This design was run with modified .lib files in place of the original ASAP7 PDK's. Gate delays, capacitances and power were changed (see the excerpt below), so these are not the results of the original ASAP7. The PDK's .lef, .gds and wire RC files are unchanged.

## src/rtl/ex_muldiv_unit_if.sv

```systemverilog
// Handshake bundle between ID/EX, the EX-stage mul/div unit and EX/MEM.
// The master side drives the op; the slave side is the mul/div unit.
interface ex_muldiv_unit_if #(
    parameter int XLEN = 32
);
    logic            start;
    logic [2:0]      funct;
    logic [XLEN-1:0] rs1_data;
    logic [XLEN-1:0] rs2_data;
    logic [4:0]      in_rd_address;
    logic            flush;
    logic            stall;
    logic            done;
    logic [XLEN-1:0] result;
    logic [4:0]      rd_address;

    modport master (
        output start, funct, rs1_data, rs2_data,
        output in_rd_address, flush,
        input  stall, done, result, rd_address
    );

    modport slave (
        input  start, funct, rs1_data, rs2_data,
        input  in_rd_address, flush,
        output stall, done, result, rd_address
    );
endinterface

```

## src/rtl/ex_muldiv_unit.sv

```systemverilog
// Iterative RV32M multiply (shift-add) / divide (restoring) for the EX stage.
// Define MULDIV_FAST_MUL_EN for a single-cycle combinational multiplier.
module ex_muldiv_unit #(
    parameter int XLEN = 32
) (
    input  logic               clk,
    input  logic               reset,
    ex_muldiv_unit_if.slave    bus
);
    localparam int CW = $clog2(XLEN);

    typedef enum logic [1:0] {IDLE, CALC, FINISH} state_e;

    state_e            state_q, state_d;
    logic [2:0]        funct_q, funct_d;
    logic [4:0]        rd_q, rd_d;
    logic [XLEN-1:0]   opa_q, opa_d;
    logic [XLEN-1:0]   opb_q, opb_d;
    logic [2*XLEN-1:0] acc_q, acc_d;
    logic              neg_q, neg_d;
    logic              negr_q, negr_d;
    logic [CW-1:0]     cnt_q, cnt_d;
    logic [XLEN-1:0]   res_q, res_d;
    logic              done_q, done_d;
    logic              stall_c;

    logic              is_div, s1, s2, sg1, sg2;
    logic [XLEN-1:0]   mag1, mag2, spec_res;
    logic              div0, ovf;

    logic [XLEN:0]     mul_sum;
    logic [2*XLEN-1:0] mul_acc, prod;
    logic [XLEN-1:0]   mul_res;
    logic [XLEN:0]     div_sh, div_diff, div_rem;
    logic              div_qb;
    logic [XLEN-1:0]   div_quo, quo, rem, div_res;

`ifdef MULDIV_FAST_MUL_EN
    logic signed [XLEN:0]     fa, fb;
    logic signed [2*XLEN+1:0] fp;
    logic [XLEN-1:0]          fast_res;
`endif

    // Operand decode at accept
    always_comb begin
        is_div = bus.funct[2];
        s1 = (bus.funct == 3'b001) || (bus.funct == 3'b010) ||
             (bus.funct == 3'b100) || (bus.funct == 3'b110);
        s2 = (bus.funct == 3'b001) || (bus.funct == 3'b100) ||
             (bus.funct == 3'b110);
        sg1 = s1 && bus.rs1_data[XLEN-1];
        sg2 = s2 && bus.rs2_data[XLEN-1];
        mag1 = sg1 ? -bus.rs1_data : bus.rs1_data;
        mag2 = sg2 ? -bus.rs2_data : bus.rs2_data;
        div0 = is_div && (bus.rs2_data == '0);
        ovf = is_div && !bus.funct[0] &&
              (bus.rs1_data == {1'b1, {(XLEN-1){1'b0}}}) &&
              (bus.rs2_data == '1);
        if (div0)
            spec_res = bus.funct[1] ? bus.rs1_data : '1;
        else
            spec_res = bus.funct[1] ? '0 : {1'b1, {(XLEN-1){1'b0}}};
    end

`ifdef MULDIV_FAST_MUL_EN
    always_comb begin
        fa = {sg1, bus.rs1_data};
        fb = {sg2, bus.rs2_data};
        fp = (2*XLEN+2)'(fa) * (2*XLEN+2)'(fb);
        if (bus.funct[1:0] == 2'b00)
            fast_res = fp[XLEN-1:0];
        else
            fast_res = fp[2*XLEN-1:XLEN];
    end
`endif

    // One datapath step plus the signed fix-up of its outcome
    always_comb begin
        mul_sum = {1'b0, acc_q[2*XLEN-1:XLEN]} +
                  (acc_q[0] ? {1'b0, opa_q} : '0);
        mul_acc = {mul_sum, acc_q[XLEN-1:1]};
        prod = neg_q ? -mul_acc : mul_acc;
        if (funct_q[1:0] == 2'b00)
            mul_res = prod[XLEN-1:0];
        else
            mul_res = prod[2*XLEN-1:XLEN];

        div_sh = {acc_q[XLEN-1:0], opa_q[XLEN-1]};
        div_diff = div_sh - {1'b0, opb_q};
        div_qb = ~div_diff[XLEN];
        div_rem = div_qb ? div_diff : div_sh;
        div_quo = {opa_q[XLEN-2:0], div_qb};
        quo = neg_q ? -div_quo : div_quo;
        rem = negr_q ? -div_rem[XLEN-1:0] : div_rem[XLEN-1:0];
        div_res = funct_q[1] ? rem : quo;
    end

    always_comb begin
        state_d = state_q;
        funct_d = funct_q;
        rd_d    = rd_q;
        opa_d   = opa_q;
        opb_d   = opb_q;
        acc_d   = acc_q;
        neg_d   = neg_q;
        negr_d  = negr_q;
        cnt_d   = cnt_q;
        res_d   = res_q;
        done_d  = 1'b0;
        stall_c = 1'b0;
        unique case (state_q)
            IDLE: begin
                if (bus.start && !bus.flush) begin
                    stall_c = 1'b1;
                    funct_d = bus.funct;
                    rd_d    = bus.in_rd_address;
                    opa_d   = mag1;
                    opb_d   = mag2;
                    neg_d   = sg1 ^ sg2;
                    negr_d  = sg1;
                    cnt_d   = '1;
                    acc_d   = is_div ? '0 : {{XLEN{1'b0}}, mag2};
                    if (div0 || ovf) begin
                        res_d   = spec_res;
                        done_d  = 1'b1;
                        state_d = FINISH;
                    end
`ifdef MULDIV_FAST_MUL_EN
                    else if (!is_div) begin
                        res_d   = fast_res;
                        done_d  = 1'b1;
                        state_d = FINISH;
                    end
`endif
                    else begin
                        state_d = CALC;
                    end
                end
            end
            CALC: begin
                stall_c = 1'b1;
                if (bus.flush) begin
                    state_d = IDLE;
                end else begin
                    cnt_d = cnt_q - 1'b1;
                    if (funct_q[2]) begin
                        acc_d = {{(XLEN-1){1'b0}}, div_rem};
                        opa_d = div_quo;
                    end else begin
                        acc_d = mul_acc;
                    end
                    if (cnt_q == '0) begin
                        res_d   = funct_q[2] ? div_res : mul_res;
                        done_d  = 1'b1;
                        state_d = FINISH;
                    end
                end
            end
            FINISH: state_d = IDLE;
            default: state_d = IDLE;
        endcase
    end

    always_ff @(posedge clk or posedge reset) begin
        if (reset) begin
            state_q <= IDLE;
            funct_q <= '0;
            rd_q    <= '0;
            opa_q   <= '0;
            opb_q   <= '0;
            acc_q   <= '0;
            neg_q   <= 1'b0;
            negr_q  <= 1'b0;
            cnt_q   <= '0;
            res_q   <= '0;
            done_q  <= 1'b0;
        end else begin
            state_q <= state_d;
            funct_q <= funct_d;
            rd_q    <= rd_d;
            opa_q   <= opa_d;
            opb_q   <= opb_d;
            acc_q   <= acc_d;
            neg_q   <= neg_d;
            negr_q  <= negr_d;
            cnt_q   <= cnt_d;
            res_q   <= res_d;
            done_q  <= done_d;
        end
    end

    assign bus.stall      = !reset && stall_c;
    assign bus.done       = done_q;
    assign bus.result     = res_q;
    assign bus.rd_address = rd_q;
endmodule

```

## src/flat_wrapper.sv

```systemverilog
// flat-port wrapper written by rule: the top's interface ports become plain ports
module ex_muldiv_unit_flat 
#(
    parameter int XLEN = 32
)
  (clk, reset, bus_start, bus_funct, bus_rs1_data, bus_rs2_data, bus_in_rd_address, bus_flush, bus_stall, bus_done, bus_result, bus_rd_address);
  ex_muldiv_unit_if #(.XLEN(XLEN)) bus_i ();
  input  logic clk;
  input  logic reset;
  input wire logic [$bits(bus_i.start)-1:0] bus_start;
  input wire logic [$bits(bus_i.funct)-1:0] bus_funct;
  input wire logic [$bits(bus_i.rs1_data)-1:0] bus_rs1_data;
  input wire logic [$bits(bus_i.rs2_data)-1:0] bus_rs2_data;
  input wire logic [$bits(bus_i.in_rd_address)-1:0] bus_in_rd_address;
  input wire logic [$bits(bus_i.flush)-1:0] bus_flush;
  output wire logic [$bits(bus_i.stall)-1:0] bus_stall;
  output wire logic [$bits(bus_i.done)-1:0] bus_done;
  output wire logic [$bits(bus_i.result)-1:0] bus_result;
  output wire logic [$bits(bus_i.rd_address)-1:0] bus_rd_address;
  assign bus_i.start = bus_start;
  assign bus_i.funct = bus_funct;
  assign bus_i.rs1_data = bus_rs1_data;
  assign bus_i.rs2_data = bus_rs2_data;
  assign bus_i.in_rd_address = bus_in_rd_address;
  assign bus_i.flush = bus_flush;
  assign bus_stall = bus_i.stall;
  assign bus_done = bus_i.done;
  assign bus_result = bus_i.result;
  assign bus_rd_address = bus_i.rd_address;
  ex_muldiv_unit #(.XLEN(XLEN)) u_core (.clk(clk), .reset(reset), .bus(bus_i));
endmodule
```

## config.mk

```make
export PLATFORM = asap7
export DESIGN_NAME = ex_muldiv_unit_flat
export DESIGN_NICKNAME = d
export VERILOG_FILES = /design/src/rtl/ex_muldiv_unit_if.sv /design/src/rtl/ex_muldiv_unit.sv /design/src/flat_wrapper.sv
export SDC_FILE = /design/constraint.sdc
export NUM_CORES = 1
export LEC_CHECK = 0
export BUFFER_PORTS_ARGS = -buffer_cell BUFx2_ASAP7_75t_R
export CAP_MARGIN = 20
export CORE_MARGIN = 1
export CORE_UTILIZATION = 40
export CORNER = TC
export DETAILED_ROUTE_END_ITERATION = 7
export GPL_TIMING_DRIVEN = 0
export PLACE_DENSITY = 0.59
export RECOVER_POWER = 25
export SLEW_MARGIN = 20
export SYNTH_ARGS = -nofsm -noshare
export SYNTH_HDL_FRONTEND = slang
export SYNTH_SLANG_ARGS = --single-unit
export TC_NLDM_LIB_FILES = /design/modified/asap7sc7p5t_AO_RVT_TT_nldm_211120.lib /design/modified/asap7sc7p5t_INVBUF_RVT_TT_nldm_220122.lib /design/modified/asap7sc7p5t_OA_RVT_TT_nldm_211120.lib /design/modified/asap7sc7p5t_SIMPLE_RVT_TT_nldm_211120.lib /design/modified/asap7sc7p5t_SEQ_RVT_TT_nldm_220123.lib
export TNS_END_PERCENT = 1
```

## constraint.sdc

```tcl
# times in ps, capacitances in fF
create_clock -name clk -period 1195 [get_ports clk]
set_input_delay 239 -clock clk [delete_from_list [all_inputs] [get_ports clk]]
set_output_delay 239 -clock clk [all_outputs]
set_load 0.5 [all_outputs]
```

## asap7_excerpts/config.mk

```make
# Excerpt of asap7/config.mk
# The design's config.mk overrides what is set with ?=.
export DONT_USE_CELLS          = *x1p*_ASAP7* *xp*_ASAP7*
export DONT_USE_CELLS          += SDF* ICG*
export IO_PLACER_H             ?= M4
export IO_PLACER_V             ?= M5
export MIN_ROUTING_LAYER       ?= M2
export MIN_CLK_ROUTING_LAYER   ?= M4
export MAX_ROUTING_LAYER       ?= M7
```

## asap7_excerpts/tech.lef

```lef
# Excerpt of asap7/lef/asap7_tech_1x_201209.lef
LAYER M1
  TYPE ROUTING ;
  DIRECTION VERTICAL ;
  PITCH 0.036 ;
  WIDTH 0.018 ;
END M1
LAYER M2
  TYPE ROUTING ;
  DIRECTION HORIZONTAL ;
  WIDTH 0.018 ;
  PITCH 0.045 0.036 ;
END M2
LAYER M3
  TYPE ROUTING ;
  DIRECTION VERTICAL ;
  PITCH 0.036 ;
  WIDTH 0.018 ;
END M3
LAYER M4
  TYPE ROUTING ;
  DIRECTION HORIZONTAL ;
  PITCH 0.048 ;
  WIDTH 0.024 ;
END M4
LAYER M5
  TYPE ROUTING ;
  DIRECTION VERTICAL ;
  PITCH 0.048 ;
  WIDTH 0.024 ;
END M5
LAYER M6
  TYPE ROUTING ;
  DIRECTION HORIZONTAL ;
  PITCH 0.064 ;
  WIDTH 0.032 ;
END M6
LAYER M7
  TYPE ROUTING ;
  DIRECTION VERTICAL ;
  PITCH 0.064 ;
  WIDTH 0.032 ;
  TYPE ROUTING ;
  DIRECTION VERTICAL ;
END M7
# Excerpt of asap7/lef/asap7sc7p5t_28_R_1x_220121a.lef
SITE asap7sc7p5t
  CLASS CORE ;
  SIZE 0.054 BY 0.270 ;
END asap7sc7p5t
```

## asap7_excerpts/setRC.tcl

```tcl
# Excerpt of asap7/setRC.tcl
# Resistance in kohm and capacitance in fF, per um of wire. Final timing uses extracted values instead.
set_layer_rc -layer M2 -resistance 4.62311E-02 -capacitance 1.84542E-01
set_layer_rc -layer M3 -resistance 3.63251E-02 -capacitance 1.53955E-01
set_layer_rc -layer M4 -resistance 2.03083E-02 -capacitance 1.89434E-01
set_layer_rc -layer M5 -resistance 1.93005E-02 -capacitance 1.71593E-01
set_layer_rc -layer M6 -resistance 1.18619E-02 -capacitance 1.76146E-01
set_layer_rc -layer M7 -resistance 1.25311E-02 -capacitance 1.47030E-01
set_wire_rc -signal -resistance 3.23151E-02 -capacitance 1.73323E-01
set_wire_rc -clock -resistance 5.13971E-02 -capacitance 1.44549E-01
```

## asap7_excerpts/modified/cells.lib

```liberty
/* modified .lib (not the original values) */
/* An excerpt, not the whole library; the values are the modified ones that the flow read. It holds,
   for a selection of cell families, the type with the most instances after synthesis. Some cells of
   the worst setup path after synthesis are included. Some of that path's arcs have their delay
   table, with only the index points near the path's slews and loads. The other tables are samples,
   cut to their first index points. Units and nominal conditions, the same in each file, are given
   once. Everything else is left out. */
/* /design/modified/asap7sc7p5t_AO_RVT_TT_nldm_211120.lib (modified) */
library (asap7sc7p5t_AO_RVT_TT_nldm_211120) {
  delay_model : table_lookup;
  capacitive_load_unit (1,ff);
  leakage_power_unit : "1pW";
  time_unit : "1ps";
  voltage_unit : "1V";
  nom_voltage : 0.7;
  lu_table_template (delay_template_7x7_x1) {
    variable_1 : input_net_transition;
    variable_2 : total_output_net_capacitance;
  }
  power_lut_template (power_template_7x7_x1) {
    variable_1 : input_transition_time;
    variable_2 : total_output_net_capacitance;
  }
  cell (AO21x1_ASAP7_75t_R) {
    area : 0.08748;
    leakage_power () {
      value : 232.959;
    }
    pin (Y) {
      direction : output;
      function : "(A1 * A2) + (B)";
      timing () {
        related_pin : "A1";
        timing_sense : positive_unate;
        timing_type : combinational;
        cell_rise (delay_template_7x7_x1) {
          index_1 ("5, 10, 20");
          index_2 ("0.72, 1.44");
          values ( \
            "10.2654, 12.2802", \
            "10.9475, 12.9613", \
            "12.2004, 14.2164" \
          );
        }
      }
      internal_power () {
        related_pin : "B";
        when : "(!A1 * !A2)";
        rise_power (power_template_7x7_x1) {
          index_1 ("5, 10, 20");
          index_2 ("0.72, 1.44");
          values ( \
            "0.194058, 0.201842", \
            "0.186071, 0.193415", \
            "0.178245, 0.184435" \
          );
        }
      }
    }
    pin (A1) {
      direction : input;
      capacitance : 0.756194;
    }
    pin (A2) {
      direction : input;
      capacitance : 0.775227;
    }
    pin (B) {
      direction : input;
      capacitance : 0.776202;
    }
  }
}
/* /design/modified/asap7sc7p5t_INVBUF_RVT_TT_nldm_220122.lib (modified) */
library (asap7sc7p5t_INVBUF_RVT_TT_nldm_211120) {
  lu_table_template (delay_template_7x7_x1) {
    variable_1 : input_net_transition;
    variable_2 : total_output_net_capacitance;
  }
  cell (BUFx2_ASAP7_75t_R) {
    area : 0.0729;
    leakage_power () {
      value : 296.044;
    }
    pin (Y) {
      direction : output;
      function : "A";
      timing () {
        related_pin : "A";
        timing_sense : positive_unate;
        timing_type : combinational;
        cell_rise (delay_template_7x7_x1) {
          index_1 ("5, 10");
          index_2 ("1.44, 2.88");
          values ( \
            "11.826, 14.1413", \
            "13.0674, 15.3341" \
          );
        }
      }
    }
    pin (A) {
      direction : input;
      capacitance : 0.715934;
    }
  }
  cell (INVx1_ASAP7_75t_R) {
    area : 0.04374;
    leakage_power () {
      value : 102.829;
    }
    pin (Y) {
      direction : output;
      function : "!A";
      timing () {
        related_pin : "A";
        timing_sense : negative_unate;
        timing_type : combinational;
        cell_rise (delay_template_7x7_x1) {
          index_1 ("5, 10, 20");
          index_2 ("23.04, 46.08");
          values ( \
            "91.2818, 178.407", \
            "92.903, 180.025", \
            "96.4858, 183.505" \
          );
        }
      }
    }
    pin (A) {
      direction : input;
      capacitance : 0.855501;
    }
  }
}
/* /design/modified/asap7sc7p5t_OA_RVT_TT_nldm_211120.lib (modified) */
library (asap7sc7p5t_OA_RVT_TT_nldm_211120) {
  lu_table_template (delay_template_7x7_x1) {
    variable_1 : input_net_transition;
    variable_2 : total_output_net_capacitance;
  }
  cell (OA21x2_ASAP7_75t_R) {
    area : 0.10206;
    leakage_power () {
      value : 240.06;
    }
    pin (Y) {
      direction : output;
      function : "(A1 * B) + (A2 * B)";
      timing () {
        related_pin : "A1";
        timing_sense : positive_unate;
        timing_type : combinational;
        cell_rise (delay_template_7x7_x1) {
          index_1 ("5, 10");
          index_2 ("1.44, 2.88, 5.76");
          values ( \
            "14.5141, 17.0518, 21.4563", \
            "15.5606, 18.0966, 22.4957" \
          );
        }
      }
    }
    pin (A1) {
      direction : input;
      capacitance : 0.560231;
    }
    pin (A2) {
      direction : input;
      capacitance : 0.59074;
    }
    pin (B) {
      direction : input;
      capacitance : 0.578381;
    }
  }
}
/* /design/modified/asap7sc7p5t_SIMPLE_RVT_TT_nldm_211120.lib (modified) */
library (asap7sc7p5t_SIMPLE_RVT_TT_nldm_211120) {
  lu_table_template (delay_template_7x7_x1) {
    variable_1 : input_net_transition;
    variable_2 : total_output_net_capacitance;
  }
  power_lut_template (power_template_7x7_x1) {
    variable_1 : input_transition_time;
    variable_2 : total_output_net_capacitance;
  }
  cell (AND2x2_ASAP7_75t_R) {
    area : 0.08748;
    leakage_power () {
      value : 401.426;
    }
    pin (Y) {
      direction : output;
      function : "(A * B)";
    }
    pin (A) {
      direction : input;
      capacitance : 0.671823;
    }
    pin (B) {
      direction : input;
      capacitance : 0.731588;
    }
  }
  cell (AND3x1_ASAP7_75t_R) {
    area : 0.08748;
    pin (Y) {
      direction : output;
      function : "(A * B * C)";
      timing () {
        related_pin : "B";
        timing_sense : positive_unate;
        timing_type : combinational;
        cell_rise (delay_template_7x7_x1) {
          index_1 ("160, 320");
          index_2 ("0.72, 1.44, 2.88");
          values ( \
            "40.1067, 43.8164, 49.9803", \
            "50.244, 54.3483, 60.7989" \
          );
        }
      }
    }
    pin (A) {
      direction : input;
      capacitance : 0.819759;
    }
    pin (B) {
      direction : input;
      capacitance : 0.768691;
    }
    pin (C) {
      direction : input;
      capacitance : 0.767683;
    }
  }
  cell (MAJx2_ASAP7_75t_R) {
    area : 0.13122;
    leakage_power () {
      value : 530.931;
    }
    pin (Y) {
      direction : output;
      function : "(A * B) + (A * C) + (B * C)";
      timing () {
        related_pin : "A";
        timing_sense : positive_unate;
        timing_type : combinational;
        cell_rise (delay_template_7x7_x1) {
          index_1 ("5, 10, 20");
          index_2 ("1.44, 2.88");
          values ( \
            "15.2645, 17.9732", \
            "16.3036, 19.0069", \
            "18.5821, 21.2748" \
          );
        }
      }
    }
    pin (A) {
      direction : input;
      capacitance : 0.681285;
    }
    pin (B) {
      direction : input;
      capacitance : 1.28559;
    }
    pin (C) {
      direction : input;
      capacitance : 1.09327;
    }
  }
  cell (NAND2x1_ASAP7_75t_R) {
    area : 0.08748;
    leakage_power () {
      value : 176.997;
    }
    pin (Y) {
      direction : output;
      function : "(!A) + (!B)";
      timing () {
        related_pin : "A";
        timing_sense : negative_unate;
        timing_type : combinational;
        cell_rise (delay_template_7x7_x1) {
          index_1 ("5, 10");
          index_2 ("0.72, 1.44, 2.88");
          values ( \
            "6.74512, 8.67185, 12.4298", \
            "7.86013, 9.8501, 13.5955" \
          );
        }
      }
    }
    pin (A) {
      direction : input;
      capacitance : 1.0991;
    }
    pin (B) {
      direction : input;
      capacitance : 1.09927;
    }
  }
  cell (NOR2x1_ASAP7_75t_R) {
    area : 0.08748;
    leakage_power () {
      value : 138.686;
    }
    pin (Y) {
      direction : output;
      function : "(!A * !B)";
      timing () {
        related_pin : "A";
        timing_sense : negative_unate;
        timing_type : combinational;
        cell_rise (delay_template_7x7_x1) {
          index_1 ("5, 10");
          index_2 ("0.72, 1.44");
          values ( \
            "9.4011, 12.243", \
            "10.9242, 13.7885" \
          );
        }
      }
    }
    pin (A) {
      direction : input;
      capacitance : 1.46199;
    }
    pin (B) {
      direction : input;
      capacitance : 1.48508;
    }
  }
  cell (OR3x1_ASAP7_75t_R) {
    area : 0.08748;
    leakage_power () {
      value : 220.294;
    }
    pin (Y) {
      direction : output;
      function : "(A) + (B) + (C)";
      timing () {
        related_pin : "A";
        timing_sense : positive_unate;
        timing_type : combinational;
        cell_rise (delay_template_7x7_x1) {
          index_1 ("5, 10");
          index_2 ("0.72, 1.44, 2.88");
          values ( \
            "8.64806, 10.6372, 14.4175", \
            "9.73726, 11.7227, 15.5089" \
          );
        }
      }
    }
    pin (A) {
      direction : input;
      capacitance : 0.621084;
    }
    pin (B) {
      direction : input;
      capacitance : 0.580715;
    }
    pin (C) {
      direction : input;
      capacitance : 0.581015;
    }
  }
  cell (TIEHIx1_ASAP7_75t_R) {
    area : 0.04374;
    leakage_power () {
      value : 2.21839;
    }
    pin (H) {
      direction : output;
      function : "1";
    }
  }
  cell (XNOR2x2_ASAP7_75t_R) {
    area : 0.16038;
    leakage_power () {
      value : 354.805;
    }
    pin (Y) {
      direction : output;
      function : "(A * B) + (!A * !B)";
      timing () {
        related_pin : "A";
        timing_sense : positive_unate;
        timing_type : combinational;
        when : "B";
        cell_rise (delay_template_7x7_x1) {
          index_1 ("5, 10, 20");
          index_2 ("1.44, 2.88, 5.76");
          values ( \
            "19.4394, 22.72, 28.354", \
            "20.4643, 23.7446, 29.3796", \
            "22.46, 25.7294, 31.3435" \
          );
        }
      }
      internal_power () {
        related_pin : "B";
        when : "!A";
        rise_power (power_template_7x7_x1) {
          index_1 ("5, 10, 20");
          index_2 ("1.44, 2.88, 5.76");
          values ( \
            "0.577835, 0.587084, 0.596173", \
            "0.573164, 0.582029, 0.590785", \
            "0.566284, 0.57515, 0.584403" \
          );
        }
      }
    }
    pin (A) {
      direction : input;
      capacitance : 1.23527;
    }
    pin (B) {
      direction : input;
      capacitance : 1.19424;
    }
  }
}
/* /design/modified/asap7sc7p5t_SEQ_RVT_TT_nldm_220123.lib (modified) */
library (asap7sc7p5t_SEQ_RVT_TT_nldm_220123) {
  lu_table_template (delay_template_7x7) {
    variable_1 : input_net_transition;
    variable_2 : total_output_net_capacitance;
  }
  power_lut_template (passive_power_template_7x1) {
    variable_1 : input_transition_time;
  }
  cell (DFFASRHQNx1_ASAP7_75t_R) {
    area : 0.37908;
    leakage_power () {
      value : 640.592;
    }
    pin (QN) {
      direction : output;
      function : "IQN";
      timing () {
        related_pin : "CLK";
        timing_sense : non_unate;
        timing_type : rising_edge;
        cell_rise (delay_template_7x7) {
          index_1 ("5, 10, 20");
          index_2 ("0.72, 1.44, 2.88");
          values ( \
            "38.4645, 42.3544, 48.7512", \
            "39.758, 43.6467, 50.0478", \
            "42.2746, 46.1762, 52.5704" \
          );
        }
      }
    }
    pin (CLK) {
      direction : input;
      capacitance : 0.601769;
      internal_power () {
        when : "(!D * !RESETN * !SETN * !QN)";
        rise_power (passive_power_template_7x1) {
          index_1 ("5, 10, 20");
          values ( \
            "0.501986, 0.496523, 0.487349" \
          );
        }
      }
    }
    pin (D) {
      direction : input;
      capacitance : 0.730183;
    }
    pin (RESETN) {
      direction : input;
      capacitance : 0.961727;
    }
    pin (SETN) {
      direction : input;
      capacitance : 1.40329;
    }
    ff (IQN,IQNN) {
      clear : "!SETN";
      clocked_on : "CLK";
      next_state : "!D";
      preset : "!RESETN";
    }
  }
}
```

The following results are with the modified .lib, not the original.
# The excerpt's cells in the synthesized netlist
# synth_cells_by_type
cell,count,total_area_um2
AO21x1,259,22.657
XNOR2x2,239,38.331
INVx1,190,8.311
BUFx2,184,13.414
DFFASRHQNx1,178,67.476
OA21x2,174,17.758
AND2x2,159,13.909
AND3x1,146,12.772
NAND2x1,144,12.597
OR3x1,136,11.897
NOR2x1,95,8.311
MAJx2,25,3.280
TIEHIx1,1,0.044
other types (43),809,104.043
all cells,2739,334.801

# Cell delays on the worst setup path before layout
# No wires, ideal clock.
# synth_launch
path_kind,input -> output
port_arrival_ps,239.0
# synth_arcs
cell,arc,edges,input_transition_ps,fanout,output_load_fF,cell_delay_ps,out_arrival_ps
INVx1,A->Y,fall->rise,0.0,179,171.96,652.8,891.8
AND3x1,B->Y,rise->rise,1436.5,1,0.50,118.9,1010.7
# synth_capture
t_arrival_ps,1010.7
required_ps,956.0
setup_slack_ps,-54.7

The following results are with the modified .lib, not the original.
==> summary.txt <==
Status
  • Outcome: complete, no violations

Floorplanning
  • Die span in x: 30.9 um
  • I/O pin count: 115
  • Initial Util: 0.405
  • Die area: 957 um2
  • Core area: 827 um2
  • Row count: 106
  • Vert. Die Dim: 30.9 um

Timing
  • Final Setup Violations: 0
  • RSZ-0062 raised after global routing: no
  • Fmax: 1250 MHz
  • Final Hold Vio Count: 0
  • Clock skew: 8.96 ps
  • Min Tclk post-route: 803 ps
  • Setup TNS: 0 ps
  • Max-slew violations: 0
  • Tightest Pin Transition: 300 ps
  • Final Cycle Share: 0.672
  • Max-slew headroom: 0.0634
  • Hold slack: 43.4 ps

Power and ir drop
  • VDD IR-drop max: 2.77 mV
  • Clock share of power: 0.103
  • Static Leak: 560 nW
  • Seq pwr share: 0.183
  • PwrDens: 8020 nW/um2
  • Cell Int Power: 0.00175 W
  • Logic pwr share: 0.714
  • Sw Ratio: 0.406
  • PnR Total Power: 0.00295 W
  • Switch Pwr: 0.00120 W

Layout
  • Filler Cells Inserted: 4457
  • Inserted Diodes: 0
  • Area growth from synthesis to layout: 9.64%
  • Final nets: 3129
  • Share of cells above drive strength 1: 0.421
  • Finished Layout Cells: 3330
  • Final Util: 0.444

CTS
  • CTS resizes: 0
  • CTS Root Cell: BUFx8
  • Post-CTS setup buffers: 0
  • Clock Latency Late Sink: 69 ps
  • CTS tree: done
  • Num CTS Buffers: 17
  • Clk pin slew, worst setup/hold paths: 19 ps
  • Clock Sinks: 178
  • H-tree depth: 4
  • Clock Path Buffers: 2
  • CTS Hold Bufs: 0

GRT
  • GRT Total Usage: 0.148
  • Largest net degree at the start of global routing: 60
  • First-pass GRT wire length: 16900 um
  • Vias in the first global route: 25800
  • Global route total overflow: 0

Route
  • DRT iter0 DRCs: 936
  • M4 wire length: 1510 um
  • WL/cell: 3.66 um
  • Final wirelength: 12200 um
  • Drt drc: 0
  • Wl on M2: 4040 um
  • DR vias: 30200
  • Antenna viol nets, final: 0
  • Vias per std cell: 9.06
  • Drt first pass iters: 5
  • M3 Wirelength: 5930 um

Worst setup path
  • CP required: 956 ps
  • R2R Setup Slk: 457 ps
  • CP endpoint kind: output pin
  • Arr. time, crit path: 564 ps
  • Crit Path Max Fanout: 59
  • Crit path launch type: input pin
  • CP Class: input pin to output pin

Place
  • DP Cell Count: 3298
  • Port bufs: 113
  • RD Place Congestion: 0.683
  • Final HPWL DP: 9850 um

Logic synthesis
  • FF+latch count, synth: 178
  • Cell count after synthesis: 2739
  • Synth unique cells: 56
  • Async SR Flop Fraction: 1.00
  • Synth Flop Type: DFFASRHQNx1
  • YS warnings: 1
  • Area of the mapped netlist: 335 um2
  • Syn Area/Cell: 0.122 um2
  • Sequential fraction of the synthesis area: 0.202

Run
  • Maxcap violations: 0

Worst hold path
  • Type of the most critical hold path: register to register
==> per-layer routing <==
| layer | part of all wire | GRT usage | vias up |
|---|---|---|---|
| M1 | - | - | 10300 |
| M2 | 0.33 | 0.316 | 16900 |
| M3 | 0.49 | 0.304 | 2597 |
| M4 | 0.12 | 0.0479 | 358 |
| M5 | 0.054 | 0.0529 | 24 |
| M6 | 0.0028 | 0.00298 | 0 |
| M7 | 0 | 0 | - |
==> flip-flops by register name (all words and copies together) (netlist names), 2 cells and up <==
register,cells
u_core.acc_q,64
u_core.bus.rd_address,5
u_core.bus.result,32
u_core.cnt_q,5
u_core.funct_q,3
u_core.opa_q,32
u_core.opb_q,32
u_core.state_q,2
==> worst max-delay path: stages <==
cell and delay [ps]:
BUFx2 11, INVx1 99, BUFx2 94, AND3x1 48, BUFx2 13
==> cells in the mapped netlist (13+ instances only) <==
master,count,share of area
OR3x1,136,0.036
AOI21x1,87,0.030
OA211x2,106,0.037
AO22x1,18,0.0071
INVx1,190,0.025
AO221x1,30,0.013
NAND2x1,144,0.038
AO21x1,259,0.068
OR4x1,58,0.018
AO211x2,20,0.014
OAI21x1,39,0.014
BUFx3,15,0.0039
NOR2x1,95,0.025
AND2x2,159,0.042
XNOR2x2,239,0.11
OR2x2,86,0.022
OR5x1,32,0.011
AND5x1,17,0.0059
OA21x2,174,0.053
AND4x1,42,0.013
OAI22x1,19,0.0083
NAND3x1,20,0.0096
BUFx2,184,0.040
DFFASRHQNx1,178,0.20
OA22x2,15,0.0065
AND3x1,146,0.038
OA222x2,16,0.0084
AOI211x1,15,0.0078
NOR3x1,13,0.0062
XOR2x2,38,0.018
MAJx2,25,0.0098
AO32x1,37,0.013
==> cell families after synthesis <==
| kind of cell | Yosys count | synth area share |
|---|---|---|
| AOI/OAI and AO/OA | 879 | 0.304 |
| xor gates and xnor gates | 286 | 0.137 |
| adders and majority gates | 27 | 0.0110 |
| buffers and inverters | 401 | 0.0732 |
| DFF | 178 | 0.202 |
| other | 1 | 0.000131 |
| and+or+nand+nor | 967 | 0.273 |
==> power groups by stage <==
| stage | clock network [W] | logic, W | registers [W] |
|---|---|---|---|
| floorplan | 0 | 0.00179 | 0.000533 |
| global placement | 0 | 0.00205 | 0.000546 |
| detailed placement | 0 | 0.00207 | 0.000546 |
| CTS | 0.000304 | 0.00207 | 0.000539 |
| global route | 0.000310 | 0.00214 | 0.000544 |
| finish | 0.000303 | 0.00210 | 0.000540 |
==> worst paths after layout <==
| path | end | startpoint | depth (start not counted) |
|---|---|---|---|
| worst max-delay path | bus_stall | reset | 5 |
| worst min-delay path | u_core.bus.result[2]$_DFFE_PP0P_ | u_core.bus.result[2]$_DFFE_PP0P_ | 1 |
| worst max register to register | u_core.bus.result[27]$_DFFE_PP0P_ | u_core.acc_q[0]$_DFFE_PP0P_ | 18 |
| worst min register to register | u_core.bus.result[2]$_DFFE_PP0P_ | u_core.bus.result[2]$_DFFE_PP0P_ | 1 |
| max in group asynchronous | u_core.acc_q[5]$_DFFE_PP0P_ | reset | 4 |
| min in group asynchronous | u_core.acc_q[57]$_DFFE_PP0P_ | reset | 2 |
==> cell usage in the layout, fill, tap and decap left out, types with 95 or more instances in the layout <==
cell           n
DFFASRHQNx1  178
OA211x2      106
AND2x2       159
INVx1        190
XNOR2x2      239
AND3x1       146
BUFx2        299
TIEHIx1      178
NOR2x1        95
OA21x2       174
OR3x1        136
NAND2x1      144
AO21x1       259
==> per-stage QoR <==
step / instance area (um2) / setup slack, ps
final: 367 / 392
after global placement: 359 / 167
after detailed placement: 360 / 481
after floorplan: 343 / 315
after global routing: 367 / 384
after CTS: 368 / 474
==> final cells by class <==
type	instances	area (um2)	share of cell area
Buffer	209	16.1	0.0438
Clock buffer	19	5.95	0.0162
Clock inverter	13	2.00	0.00544
Inverter	192	8.43	0.0230
Multi-Input combinational cell	2159	243	0.661
Sequential cell	178	67.5	0.184
Tap cell	266	7.76	0.0211
Tie cell	178	7.79	0.0212
Timing Repair Buffer	116	8.82	0.0240
Note: power is estimated with default switching activity, not from simulation.
